==> src/rtl/axis_div_operand_joiner_pkg.sv <==
// Shared definitions for the divider operand joiner: buffer state encoding and
// the width of the statistics counters.
package axis_div_operand_joiner_pkg;

    typedef enum logic [1:0] {
        EMPTY = 2'd0,
        ONE   = 2'd1,
        FULL  = 2'd2
    } fifo_state_e;

    localparam int unsigned CNT_W = 16;

endpackage

==> src/rtl/axis_skid_fifo2.sv <==
// Two-entry buffer whose head register directly drives the output, so a pair
// written this cycle is visible next cycle and a push+pop in ONE sustains throughput.
module axis_skid_fifo2
    import axis_div_operand_joiner_pkg::*;
#(
    parameter int W = 8
) (
    input  logic         clk_i,
    input  logic         rst_n_i,
    input  logic         push_i,
    input  logic         pop_i,
    input  logic [W-1:0] data_i,
    output logic [W-1:0] data_o,
    output logic         valid_o,
    output logic         full_o
);

    fifo_state_e  state_q;
    logic [W-1:0] head_q;
    logic [W-1:0] tail_q;

    // The caller never pushes in FULL, so FULL only has to handle pop.
    always_ff @(posedge clk_i or negedge rst_n_i) begin
        if (!rst_n_i) begin
            state_q <= EMPTY;
            head_q  <= '0;
            tail_q  <= '0;
        end else begin
            case (state_q)
                EMPTY: begin
                    if (push_i) begin
                        head_q  <= data_i;
                        state_q <= ONE;
                    end
                end
                ONE: begin
                    if (push_i && pop_i) begin
                        head_q <= data_i;
                    end else if (push_i) begin
                        tail_q  <= data_i;
                        state_q <= FULL;
                    end else if (pop_i) begin
                        state_q <= EMPTY;
                    end
                end
                FULL: begin
                    if (pop_i) begin
                        head_q  <= tail_q;
                        state_q <= ONE;
                    end
                end
                default: state_q <= EMPTY;
            endcase
        end
    end

    assign data_o  = head_q;
    assign valid_o = (state_q != EMPTY);
    assign full_o  = (state_q == FULL);

endmodule

==> src/rtl/axis_div_operand_joiner.sv <==
// Joins a dividend stream and a divisor stream into one pair stream for the
// integer divider, flagging (and optionally dropping) divide-by-zero pairs.
module axis_div_operand_joiner
    import axis_div_operand_joiner_pkg::*;
#(
    parameter int DIVIDEND_WIDTH = 5,
    parameter int DIVISOR_WIDTH  = 3,
    parameter int FLAG_WIDTH     = 10,
    parameter int DROP_DIVZERO   = 0
) (
    input  logic                      clk,
    input  logic                      rst,
    input  logic [DIVIDEND_WIDTH-1:0] axis_in_dividend_data,
    input  logic [FLAG_WIDTH-1:0]     axis_in_dividend_flags,
    input  logic                      axis_in_dividend_valid,
    output logic                      axis_in_dividend_ready,
    input  logic [DIVISOR_WIDTH-1:0]  axis_in_divisor_data,
    input  logic                      axis_in_divisor_valid,
    output logic                      axis_in_divisor_ready,
    output logic [DIVIDEND_WIDTH-1:0] axis_out_dividend,
    output logic [DIVISOR_WIDTH-1:0]  axis_out_divisor,
    output logic [FLAG_WIDTH-1:0]     axis_out_flags,
    output logic                      axis_out_valid,
    input  logic                      axis_out_ready,
    output logic                      axis_out_divzero,
    output logic [CNT_W-1:0]          pair_count,
    output logic [CNT_W-1:0]          divzero_count
);

    localparam int ENTRY_W = 1 + FLAG_WIDTH + DIVISOR_WIDTH + DIVIDEND_WIDTH;
    localparam bit DROP    = (DROP_DIVZERO != 0);

    logic               full;
    logic               join_fire;
    logic               in_divzero;
    logic               push;
    logic               pop;
    logic [ENTRY_W-1:0] entry_in;
    logic [ENTRY_W-1:0] entry_out;
    logic [CNT_W-1:0]   pair_cnt_q,    pair_cnt_d;
    logic [CNT_W-1:0]   divzero_cnt_q, divzero_cnt_d;

    // Readys are gated by rst so they drop the instant reset asserts.
    assign axis_in_dividend_ready = rst && axis_in_divisor_valid  && !full;
    assign axis_in_divisor_ready  = rst && axis_in_dividend_valid && !full;

    assign join_fire  = axis_in_dividend_valid && axis_in_divisor_valid && !full;
    assign in_divzero = (axis_in_divisor_data == '0);
    assign push       = join_fire && !(DROP && in_divzero);
    assign pop        = axis_out_valid && axis_out_ready;
    assign entry_in   = {in_divzero, axis_in_dividend_flags, axis_in_divisor_data,
                         axis_in_dividend_data};

    axis_skid_fifo2 #(
        .W(ENTRY_W)
    ) u_fifo (
        .clk_i  (clk),
        .rst_n_i(rst),
        .push_i (push),
        .pop_i  (pop),
        .data_i (entry_in),
        .data_o (entry_out),
        .valid_o(axis_out_valid),
        .full_o (full)
    );

    assign {axis_out_divzero, axis_out_flags, axis_out_divisor, axis_out_dividend} = entry_out;

    always_comb begin
        pair_cnt_d    = pair_cnt_q;
        divzero_cnt_d = divzero_cnt_q;
        if (pop) begin
            pair_cnt_d = pair_cnt_q + CNT_W'(1);
        end
        if (join_fire && in_divzero) begin
            divzero_cnt_d = divzero_cnt_q + CNT_W'(1);
        end
    end

    always_ff @(posedge clk or negedge rst) begin
        if (!rst) begin
            pair_cnt_q    <= '0;
            divzero_cnt_q <= '0;
        end else begin
            pair_cnt_q    <= pair_cnt_d;
            divzero_cnt_q <= divzero_cnt_d;
        end
    end

    assign pair_count    = pair_cnt_q;
    assign divzero_count = divzero_cnt_q;

endmodule

==> config.mk <==
export PLATFORM = asap7
export DESIGN_NAME = axis_div_operand_joiner
export DESIGN_NICKNAME = d
export VERILOG_FILES = /design/src/rtl/axis_div_operand_joiner_pkg.sv /design/src/rtl/axis_skid_fifo2.sv /design/src/rtl/axis_div_operand_joiner.sv
export SDC_FILE = /design/constraint.sdc
export NUM_CORES = 1
export LEC_CHECK = 0
export BUFFER_PORTS_ARGS = -buffer_cell BUFx2_ASAP7_75t_R
export CELL_PAD_IN_SITES_DETAIL_PLACEMENT = 1
export CELL_PAD_IN_SITES_GLOBAL_PLACEMENT = 1
export CORE_AREA = 0.5 0.5 11.5 11.7
export CORNER = BC
export DETAILED_ROUTE_END_ITERATION = 12
export DIE_AREA = 0 0 12 12.2
export PLACE_DENSITY = 0.94
export SYNTH_ARGS = -nofsm -noshare
export SYNTH_HDL_FRONTEND = slang
export SYNTH_HIERARCHICAL = 1
export SYNTH_MINIMUM_KEEP_SIZE = 0
export SYNTH_SLANG_ARGS = --single-unit
==> constraint.sdc <==
# times in ps, capacitances in fF
create_clock -name clk -period 580 [get_ports clk]
set_input_delay 58 -clock clk [delete_from_list [all_inputs] [get_ports clk]]
set_output_delay 58 -clock clk [all_outputs]
set_load 1 [all_outputs]
**After elaboration in Yosys (flattened, before gate mapping)**

Index checks and enable logic that the tools add are counted.

- Bits in registers: 72
- Bits in latches: 0
- RAM bits: 0
- Memory bits (read-only): 0
- Input bits: 23
- Output and inout bits: 54
- Logic and storage cells: 42
- Memories: 0

- $add $sub $neg: 2
- $mul: 0
- Divide/modulo/power cells: 0
- $lt $le $gt $ge: 0
- Equal/unequal tests: 7
- Shifts and indexed selects: 0
- Multiplexer cells: 10
- Bitwise operators: 1
- Reduce and logical (&&, ||, !) cells: 17

Operators by type and width:

| operator | count |
|---|---|
| $mux 19 | 3 |
| $pmux 19 s3 | 1 |
| $add 16x1->16 const B | 2 |
| $mux 2 | 5 |
| $logic_and 1x1->1 | 9 |
| $reduce_and 4->1 | 2 |
| $pmux 2 s3 | 1 |
| $ne 2x1->1 const B | 2 |
| $ne 2x2->1 const B | 2 |
| $logic_not 3->1 | 1 |
| $ne 3x2->1 const B | 1 |
| $reduce_and 3->1 | 1 |
| $reduce_bool 3->1 | 1 |
| $eq 2x1->1 const B | 1 |
| $eq 2x2->1 const B | 1 |
| $logic_not 2->1 | 1 |
| $reduce_bool 2->1 | 1 |
| $logic_not 1->1 | 1 |
| $not 1->1 | 1 |

**Depth between registers and ports, before layout**

Gate-level depths: netlist (run 1).

- Depth in word-level cells: 6
- Depth in mapped cells: 10
- Depth with buffers taken out: 7

**Modules after synthesis**

The synthesis (run 1) kept the hierarchy.

By module, submodules not included:

| module | instances | cells an instance | area each (sq um) | sequential area each (sq um) |
|---|---|---|---|---|
| axis_skid_fifo2 | 1 | 230 | 35.517 | 15.163 |
| axis_div_operand_joiner | 1 | 155 | 23.780 | 12.131 |

**Worst setup path after synthesis (run 1)**

No wires, ideal clock.

- Path type: reg-to-reg
- Start: register u_fifo.state_q[1]
- End: register u_fifo.head_q[0] (netlist: u_fifo/data_o[0])
- Library setup time: 14.7 ps
- Arrival time: 260.6 ps
- Slack: 304.7 ps
- Stages on the path, launching flop included: 11
- Path buffers: 3
- Clock period less this slack: 275.3 ps
- Cells stage by stage: DFFASRHQNx1 -> INVx1 -> BUFx2 -> AND2x2 -> INVx1 -> AND3x1 -> OA211x2 -> BUFx3 -> BUFx4f -> AO211x2 -> OA31x2

- Cells in the longest elaborated chain, start to end: 6
- Elaborated cells between the ends (all ways): 14
- Classes of those cells: eq/ne: 5; mux: 1; reduce/logical: 8

RTL lines:

| what | RTL line | RTL |
|---|---|---|
| start, declared | axis_skid_fifo2.sv:18 | `fifo_state_e state_q;` |
| start signal, assigned | axis_skid_fifo2.sv:25 | `state_q <= EMPTY;` |
| start signal, assigned | axis_skid_fifo2.sv:33 | `state_q <= ONE;` |
| start signal, assigned | axis_skid_fifo2.sv:41 | `state_q <= FULL;` |
| $eq 2x2->1 * | axis_skid_fifo2.sv:59 | `assign full_o = (state_q == FULL);` |
| named net full | axis_div_operand_joiner.sv:33 | `logic full;` |
| $logic_not 1->1 * | axis_div_operand_joiner.sv:47 | `assign join_fire = axis_in_dividend_valid && axis_in_divisor_valid && !full;` |
| $logic_and 1x1->1 * | axis_div_operand_joiner.sv:47 |  |
| named net join_fire | axis_div_operand_joiner.sv:34 | `logic join_fire;` |
| $logic_and 1x1->1 | axis_skid_fifo2.sv:37 | `if (push_i && pop_i) begin` |
| $ne 2x1->1 (no source line) | -- |  |
| $reduce_and 4->1 (no source line) * | -- |  |
| end signal, assigned | axis_skid_fifo2.sv:32 | `head_q <= data_i;` |
| end signal, assigned | axis_skid_fifo2.sv:38 | `head_q <= data_i;` |
| end signal, assigned | axis_skid_fifo2.sv:48 | `head_q <= tail_q;` |
| end, declared | axis_skid_fifo2.sv:19 | `logic [W-1:0] head_q;` |

The timed path passes the listed nets; every way through them passes the cells marked *.
A chain may end at the register's enable or synchronous reset.

**Worst setup path in the final report (run 1)**

- Start: register u_fifo.state_q[0]
- End: register u_fifo.head_q[16] (netlist: u_fifo/data_o[16])

- Elaborated cells between the ends (all ways): 14
- Classes of those cells: eq/ne: 5; mux: 1; reduce/logical: 8

RTL lines:

| what | RTL line | RTL |
|---|---|---|
| $reduce_bool 2->1 * | axis_skid_fifo2.sv:58 | `assign valid_o = (state_q != EMPTY);` |
| $logic_and 1x1->1 * | axis_div_operand_joiner.sv:50 | `assign pop = axis_out_valid && axis_out_ready;` |
| named net pop | axis_div_operand_joiner.sv:37 | `logic pop;` |
| $logic_and 1x1->1 | axis_skid_fifo2.sv:37 |  |
| $ne 2x1->1 (no source line) | -- |  |
| $reduce_and 4->1 (no source line) * | -- |  |

Marks and branches as above.

==> results of run 1 <==
[cells by family after synthesis]
family	after synthesis	synth area share, %
AOI/OAI and AO/OA	88	22.8
xor gates and xnor gates	26	7.28
buffers and inverters	104	9.49
DFF	72	46.0
other	2	0.148
and+or+nand+nor	93	14.3
[cell usage after synthesis (all sizes together), types with 4 or more instances]
cell type	n	share of area (%)
OR4	13	2.3
AND2	9	1.3
AND3	41	6.0
DFFASRHQN	72	46
AO211	19	7.5
INV	79	5.8
OR3	18	2.7
AO21	22	3.2
XNOR2	26	7.3
NOR2	4	0.59
OR5	4	0.79
BUF	25	3.7
OAI21	4	0.79
OA31	19	7.0
OA21	19	3.3
[area by class of cell]
cell class              instances  area (µm²)  share of cell area (%)
clock inverters                 1      0.0729                   0.104
well taps                      82        2.39                    3.41
clock buffers                  15        1.84                    2.62
repair buffers                 78        5.72                    8.14
inverters                      79        3.46                    4.92
flip-flops and latches         72        27.3                    38.9
tie cells                      72        3.15                    4.49
multi-input cells             207        26.3                    37.4
[layer usage]
metal | wire (µm) | global-route usage, % | up-vias
M2 | 426 | 22.1 | 2210
M6 | 0 | 0 | 0
M1 | - | - | 1458
M4 | 74 | 2.36 | 57
M7 | 0 | 0 | -
M5 | 39 | 3.45 | 0
M3 | 635 | 22.4 | 179
[power by group through the flow]
stage               logic [mW]  clock network [mW]  registers [mW]
floorplan                0.312                   0           0.294
global placement         0.353                   0           0.312
detailed placement       0.362                   0           0.315
CTS                      0.363               0.145           0.310
global route             0.379               0.151           0.314
finish                   0.361               0.143           0.310
[state kept, by name (all words and copies together) (netlist names)]
register / count
u_fifo/data_o: 19
u_fifo/tail_q: 19
divzero_count: 16
u_fifo/state_q: 2
pair_count: 16
[worst paths after layout]
path                            cells past startpoint                     startpoint                            end  slack (ps)
min in group clk                                    3       axis_in_dividend_data[0]   u_fifo/tail_q[0]$_DFFE_PN0P_          32
worst max-delay path                                6  u_fifo/state_q[0]$_DFFE_PN0P_  u_fifo/data_o[16]$_DFFE_PN0P_         203
worst min register to register                      1   divzero_count[5]$_DFFE_PN0P_   divzero_count[5]$_DFFE_PN0P_          43
worst min-delay path                                1                            rst  divzero_count[15]$_DFFE_PN0P_          11
worst max register to register                      6  u_fifo/state_q[0]$_DFFE_PN0P_  u_fifo/data_o[16]$_DFFE_PN0P_         203
max in group asynchronous                           2                            rst   u_fifo/tail_q[0]$_DFFE_PN0P_         479
==> impl_metrics.ini, run 1 <==
[sta]
max_slew_margin_pct = 47.9
fin_crit_sh_pct = 65.0
maxSlewViolCount = 0
grt_setup_unrepaired = false
fmax_ghz = 2.65
setup-violations-final = 0
finalWorstSetupSlack_ps = 203
timing.hold.ws_ps = 10.6
worst_pin_slew_ps = 167
finalHoldViolations = 0
setup_tns_ps = 0
min_period_ps = 377
fin_skew_ps = 2.77

[critical_path]
critPathKind = flop to flop
cpMaxStageDelayCell = DFFASRHQNx1
cp_num_buf_inv = 1
cp_common_cell = NAND2x1
required_ps = 613
cpPeakStageDelay_ps = 100
worst-endpoint-arrival_ps = 410
crit_path_end_kind = flop
worstPathCellList = NAND2x1, NAND2x1, INVx1, OA211x2, AOI21x1, OA31x2
critPathLaunchType = flop
worstPathMaxFanout = 26
crit_family = compound AO/OA/AOI/OAI gates

[placed_design]
dpl_worst_slack_ps = 212
dpl.hpwl_um = 844
routabilityCongestion = 0.535
placedCellCount = 590
io_buffers = 76
placed_area_um2 = 68.3

[floorplan]
die_x_um = 12
core_area_um2 = 121
initial_utilization_pct = 49.1
boundaryPins = 77
dieArea_um2 = 146
die_y_um = 12.2
rows = 41

[yosys]
ys.flop_type = DFFASRHQNx1
yosysSeqAreaShare_pct = 46.0
synth_async_sr_flop_share_pct = 100
synth_warnings = 33
synthCells = 385
ys_ff_latch = 72
yosysUniqueCellTypes = 27
syn_avg_cell_area_um2 = 0.154
syn-cell-area_um2 = 59.3

[layout]
drive_gt1_share_pct = 34.2
fin_area_um2 = 70.2
antenna_cells = 0
area_growth_pct = 18.4
final_cell_mix = 79 x INVx1, 79 x BUFx2, 72 x DFFASRHQNx1, 72 x TIEHIx1, 41 x AND3x1
fin_util_pct = 58.1
final_nets = 542
stdcell_count = 606
fill_cells = 857

[route]
first_pass_iters = 4
drc = 0
vias = 3904
wl_per_cell_um = 1.94
drtIter0Drc = 85
drtAntennaViolNets = 0
routed_wl_um = 1180
vias_per_cell = 6.44

[status]
status = finished clean

[power]
internal-power_mw = 0.521
p_sw_share_pct = 36.0
max-vdd-ir-drop_mv = 4.56
clockPowerShare_pct = 17.6
power_frac_seq_pct = 38.0
power_mw = 0.814
pwr-share-comb_pct = 44.4
power_density_nw_per_um2 = 11600
power.switching_mw = 0.293
p_leak_nw = 31.2

[clocking]
cts_sinks = 72
cts_buffers = 9
cts_setup_buffers = 0
clk_path_buf_depth = 2
htree_levels = 3
cts_hold_buffers = 0
root_buffer = BUFx4
cts_tree = done
path_clk_slew_ps = 17
cts_resized = 0
clkLatencyLatePin_ps = 46

[grt]
grt_max_degree = 66
grt.total_usage_pct = 10.3
grt_pass1_wl_um = 1960
grt_pass1_vias = 4057
grt_overflow = 0

[min_path]
worstHoldPathType = input pin to async pin

[flow_run]
maxCapViolations = 0
No activity file was read; power rests on OpenSTA's default activity.
==> run 2: changes to the inputs <==
--- a/config.mk
+++ b/config.mk
@@ -8,11 +8,11 @@
 export BUFFER_PORTS_ARGS = -buffer_cell BUFx2_ASAP7_75t_R
 export CELL_PAD_IN_SITES_DETAIL_PLACEMENT = 1
 export CELL_PAD_IN_SITES_GLOBAL_PLACEMENT = 1
-export CORE_AREA = 0.5 0.5 11.5 11.7
+export CORE_AREA = 0.5 0.5 12 12.2
 export CORNER = BC
 export DETAILED_ROUTE_END_ITERATION = 12
-export DIE_AREA = 0 0 12 12.2
-export PLACE_DENSITY = 0.94
+export DIE_AREA = 0 0 12.5 12.7
+export PLACE_DENSITY = 0.88
 export SYNTH_ARGS = -nofsm -noshare
 export SYNTH_HDL_FRONTEND = slang
 export SYNTH_HIERARCHICAL = 1
==> constraint.sdc (replaced) <==
# times in ps, capacitances in fF
create_clock -name clk -period 390 [get_ports clk]
set_input_delay 39 -clock clk [delete_from_list [all_inputs] [get_ports clk]]
set_output_delay 39 -clock clk [all_outputs]
set_load 1 [all_outputs]
==> run 2 against run 1 <==
  * Count of clock-buffer cells in the layout down 2
  * Largest power group unchanged
  * Sequential power up 44%
  * First-iteration DRC count up 46%
  * Clock skew down 0.13 ps
  * Global-route usage down 0.89 points
  * Worst hold slack worse by 6.6 ps
  * Register-to-register slack worse by 140 ps
==> impl_metrics.ini, run 2 (synthesis results as in run 1) <==
[status]
status = finished clean

[critical_path]
crit_family = compound AO/OA/AOI/OAI gates
critPathKind = flop to flop
cpMaxStageDelayCell = DFFASRHQNx1
cpPeakStageDelay_ps = 77
crit_path_end_kind = flop
worstPathCellList = NAND2x1, NAND2x1, INVx1, OA211x2, AOI21x1, BUFx6f, OA31x2
cp_num_buf_inv = 2
cp_common_cell = NAND2x1
required_ps = 422
critPathLaunchType = flop
worst-endpoint-arrival_ps = 359
worstPathMaxFanout = 20

[route]
vias = 4016
drc = 0
drtIter0Drc = 124
wl_m4_um = 84
drtAntennaViolNets = 0
routed_wl_um = 1190
wl_m3_um = 630
m2Wirelength_um = 435
wl_per_cell_um = 1.94
vias_per_cell = 6.56
first_pass_iters = 4

[layout]
multiInputGateArea_um2 = 26.3
fin_area_um2 = 70.4
final_cell_mix = 79 x INVx1, 79 x BUFx2, 72 x DFFASRHQNx1, 72 x TIEHIx1, 41 x AND3x1
drive_gt1_share_pct = 34.4
final_nets = 547
fill_cells = 898
area_growth_pct = 18.8
antenna_cells = 0
fin_util_pct = 53.0
seqCellArea_um2 = 27.3

[grt]
grt_overflow = 0
grt_pass1_wl_um = 1900
grt.total_usage_pct = 9.41
grt_max_degree = 67
grt_pass1_vias = 3979

[floorplan]
core_area_um2 = 133
initial_utilization_pct = 44.6
die_x_um = 12.5
boundaryPins = 77
die_y_um = 12.7
dieArea_um2 = 159
rows = 43

[sta]
setup_tns_ps = 0
worst_pin_slew_ps = 179
max_slew_margin_pct = 44.2
min_period_ps = 326
fin_crit_sh_pct = 83.7
fmax_ghz = 3.07
finalWorstSetupSlack_ps = 63.7
fin_skew_ps = 2.64
grt_setup_unrepaired = false
finalHoldViolations = 0
setup-violations-final = 0
maxSlewViolCount = 0

[clocking]
path_clk_slew_ps = 16
cts_sinks = 72
root_buffer = BUFx4
cts_setup_buffers = 0
cts_buffers = 9
clk_path_buf_depth = 2
cts_tree = done
cts_resized = 0
clkLatencyLatePin_ps = 46
htree_levels = 3

[min_path]
worstHoldPathType = input pin to async pin

[flow_run]
maxCapViolations = 0

[placed_design]
dpl.hpwl_um = 838
io_buffers = 76
dpl_worst_slack_ps = 45.9
routabilityCongestion = 0.529
placed_area_um2 = 68.7

[power]
max-vdd-ir-drop_mv = 4.39
power_mw = 1.19
p_leak_nw = 31.4
power_density_nw_per_um2 = 17000
run 2: cell count changes in the layout (fill, tap and decap cells not counted):
cell / previous run / this run
BUFx12: 3 / 2
BUFx3: 2 / 5
BUFx6f: 0 / 1
INVx3: 1 / 0
run 2: final timing paths:
kind / startpoint / end / slack [ps] / cells past startpoint
max: u_fifo/state_q[0]$_DFFE_PN0P_ / u_fifo/data_o[8]$_DFFE_PN0P_ / 64 / 7
min: rst / divzero_count[15]$_DFFE_PN0P_ / 4 / 2
max reg2reg: u_fifo/state_q[0]$_DFFE_PN0P_ / u_fifo/data_o[8]$_DFFE_PN0P_ / 64 / 7
min reg2reg: divzero_count[15]$_DFFE_PN0P_ / divzero_count[15]$_DFFE_PN0P_ / 44 / 2
max in group asynchronous: rst / u_fifo/data_o[18]$_DFFE_PN0P_ / 289 / 3
min in group clk: axis_in_dividend_flags[7] / u_fifo/tail_q[15]$_DFFE_PN0P_ / 13 / 3
run 2: per-stage QoR:
stage,instances,hold slack [ps]
5_1_grt,612,3.21
6_report,612,4.00
3_5_place_dp,597,43.1
2_1_floorplan,455,22.1
4_1_cts,611,3.26
3_3_place_gp,597,42.3
run 2: repair_timing:
item,in CTS,in global routing
hold buffers,1,0
hold endpoints to repair,6,0
endpoints found under the setup margin,0,0
run 2: power breakdown:
group / switching, mW / internal [mW] / total (mW) / leakage (nW)
registers: 0.0568 / 0.389 / 0.445 / 8.22
clock network: 0.0914 / 0.0960 / 0.187 / 1.23
logic: 0.286 / 0.276 / 0.562 / 22.0
run 2: cell type report:
class	count	area share, %
inverter	79	4.91
timing repair buffer	83	8.80
tie	72	4.47
multi-input combinational	207	37.3
sequential	72	38.8
tap	86	3.56
clock buffer	13	2.17
run 2: per-layer routing:
metal	share of wire, %	track usage (%)	vias to the layer above
M2	37	21.1	2264
M1	-	-	1465
M7	0	0	-
M6	0	0	0
M4	7.1	2.26	57
M3	53	19.6	228
M5	3.0	3.13	2
==> run 3: changes to the inputs <==
==> constraint.sdc (replaced) <==
# times in ps, capacitances in fF
create_clock -name clk -period 341 [get_ports clk]
set_input_delay 34.1 -clock clk [delete_from_list [all_inputs] [get_ports clk]]
set_output_delay 34.1 -clock clk [all_outputs]
set_load 1 [all_outputs]
==> run 3 against run 2 <==
  * Register-to-register slack worse by 9.9 ps
  * Non-clock buffer count is 2 higher
  * First-iteration DRC count is 26% lower
  * Setup slack worse by 9.9 ps
  * Clock power is 24% higher
  * Routed wire length is 3.5% lower
  * Worst hold slack better by 4.3 ps
  * Count of clock-buffer cells in the layout is 1 lower
  * Fmax is 14% higher
  * Total power is 15% higher
  * Final cell count is 0.82% higher
  * Critical path type unchanged
  * Largest power group unchanged
==> impl_metrics.ini, run 3 (synthesis results as in run 1) <==
[status]
status = finished clean

[critical_path]
worstPathMaxFanout = 20
crit_path_end_kind = flop
cp-startpoint = u_fifo/state_q[1]$_DFFE_PN0P_
required_ps = 374
r2r_end = u_fifo/data_o[11]$_DFFE_PN0P_
reg2reg_depth = 7
worstPathCellList = NAND2x1, NAND2x1, INVx1, AND2x2, AOI21x1, BUFx3, OA31x2
worst-endpoint-arrival_ps = 320
r2r_start = u_fifo/state_q[1]$_DFFE_PN0P_
endpoint = u_fifo/data_o[11]$_DFFE_PN0P_
cpPeakStageDelay_ps = 75
critPathLaunchType = flop
reg2reg_slack_ps = 54
cpMaxStageDelayCell = DFFASRHQNx1
critPathKind = flop to flop
cp_common_cell = NAND2x1

[sta]
fmax_ghz = 3.48
finalWorstSetupSlack_ps = 53.9
timing.hold.ws_ps = 8.28
min_period_ps = 287
fin_skew_ps = 2.89
worst_pin_slew_ps = 152
grt_setup_unrepaired = false
setup_tns_ps = 0
finalHoldViolations = 0
setup-violations-final = 0
max_slew_margin_pct = 52.4
maxSlewViolCount = 0
fin_crit_sh_pct = 84.2

[floorplan]
die_x_um = 12.5
die_y_um = 12.7
core_area_um2 = 133
rows = 43
initial_utilization_pct = 44.6
dieArea_um2 = 159
boundaryPins = 77

[power]
power_mw = 1.38
max-vdd-ir-drop_mv = 5.34
power_density_nw_per_um2 = 19400
p_leak_nw = 31.6

[route]
drtIter0Drc = 92
routed_wl_um = 1150
vias_per_cell = 6.41
drtAntennaViolNets = 0
vias = 3956
first_pass_iters = 4
drc = 0
wl_per_cell_um = 1.86

[grt]
use_m4_pct = 2.54
grt.busiest_layer = M2
grt.total_usage_pct = 9.22
grt_max_degree = 67
grt_overflow = 0
grtUsagem3_pct = 18.8
grt_pass1_vias = 3934
grt_pass1_wl_um = 1860
globalRoutem2Util_pct = 21.0

[clocking]
cts_setup_buffers = 0
root_buffer = BUFx4
cts_buffers = 9
cts_sinks = 72
htree_levels = 3
cts_tree = done
path_clk_slew_ps = 18
clkLatencyLatePin_ps = 47
clk_path_buf_depth = 2

[min_path]
worstHoldPathType = input pin to flop
min_path_cells = 3

[placed_design]
routabilityCongestion = 0.533
dpl.hpwl_um = 823
placedCellCount = 599
dpl_worst_slack_ps = 57.9
placed_area_um2 = 68.8
io_buffers = 76

[layout]
area_growth_pct = 19.4
final_nets = 549
stdcell_count = 617
final_cell_mix = 79 x INVx1, 78 x BUFx2, 72 x DFFASRHQNx1, 72 x TIEHIx1, 41 x AND3x1
antenna_cells = 0
fin_area_um2 = 70.8
mostFrequentLayoutCell = INVx1
drive_gt1_share_pct = 35.0
fill_cells = 924
fin_util_pct = 53.3

[flow_run]
maxCapViolations = 0
==> run 3: cell count changes in the layout (fill, tap and decap cells not counted), sizes merged <==
cell,delta
BUF,+1
INV,+4
==> run 3: worst min path at each step <==
stage / slack, ps / startpoint / endpoint
6_report: 8 / axis_in_dividend_flags[5] / u_fifo/tail_q[13]$_DFFE_PN0P_
3_3_place_gp: 39 / rst / divzero_count[14]$_DFFE_PN0P_
2_1_floorplan: 17 / rst / divzero_count[0]$_DFFE_PN0P_
4_1_cts: 7 / axis_in_dividend_flags[5] / u_fifo/tail_q[13]$_DFFE_PN0P_
3_5_place_dp: 39 / rst / divzero_count[14]$_DFFE_PN0P_
5_1_grt: 6 / axis_in_dividend_flags[5] / u_fifo/tail_q[13]$_DFFE_PN0P_
==> run 3: final cells by class <==
| class | instances | area, µm² | share of cell area (%) |
|---|---|---|---|
| clock buffer | 12 | 1.50 | 2.12 |
| clock inverter | 4 | 0.306 | 0.432 |
| inverter | 79 | 3.46 | 4.88 |
| multi-input combinational | 207 | 26.3 | 37.1 |
| sequential | 72 | 27.3 | 38.6 |
| tap | 86 | 2.51 | 3.54 |
| tie | 72 | 3.15 | 4.45 |
| timing repair buffer | 85 | 6.30 | 8.90 |
==> run 3: metal layers <==
layer | wire length [µm] | vias up
M7 | 0 | -
M3 | 585 | 223
M4 | 102 | 51
M5 | 36 | 0
M2 | 423 | 2210
M1 | - | 1472
M6 | 0 | 0
==> run 3: worst max-delay path, delay by kind of cell, from the launching register on <==
kind	cells	cell delay [ps]
buffers and inverters	2	59
AO/OA/AOI/OAI	2	47
AND/OR/NAND/NOR	3	86
flip-flops	1	75
==> run 3: report_power, final <==
part,switching (mW),total (mW),internal (mW)
Combinational,0.325,0.641,0.315
Sequential,0.0618,0.506,0.444
Clock,0.116,0.231,0.115
==> run 3: what timing repair did <==
action,in CTS,in global routing
endpoints found under the hold margin,6,0
setup endpoints to repair,0,0
hold buffers,2,0
resized for setup,0,0
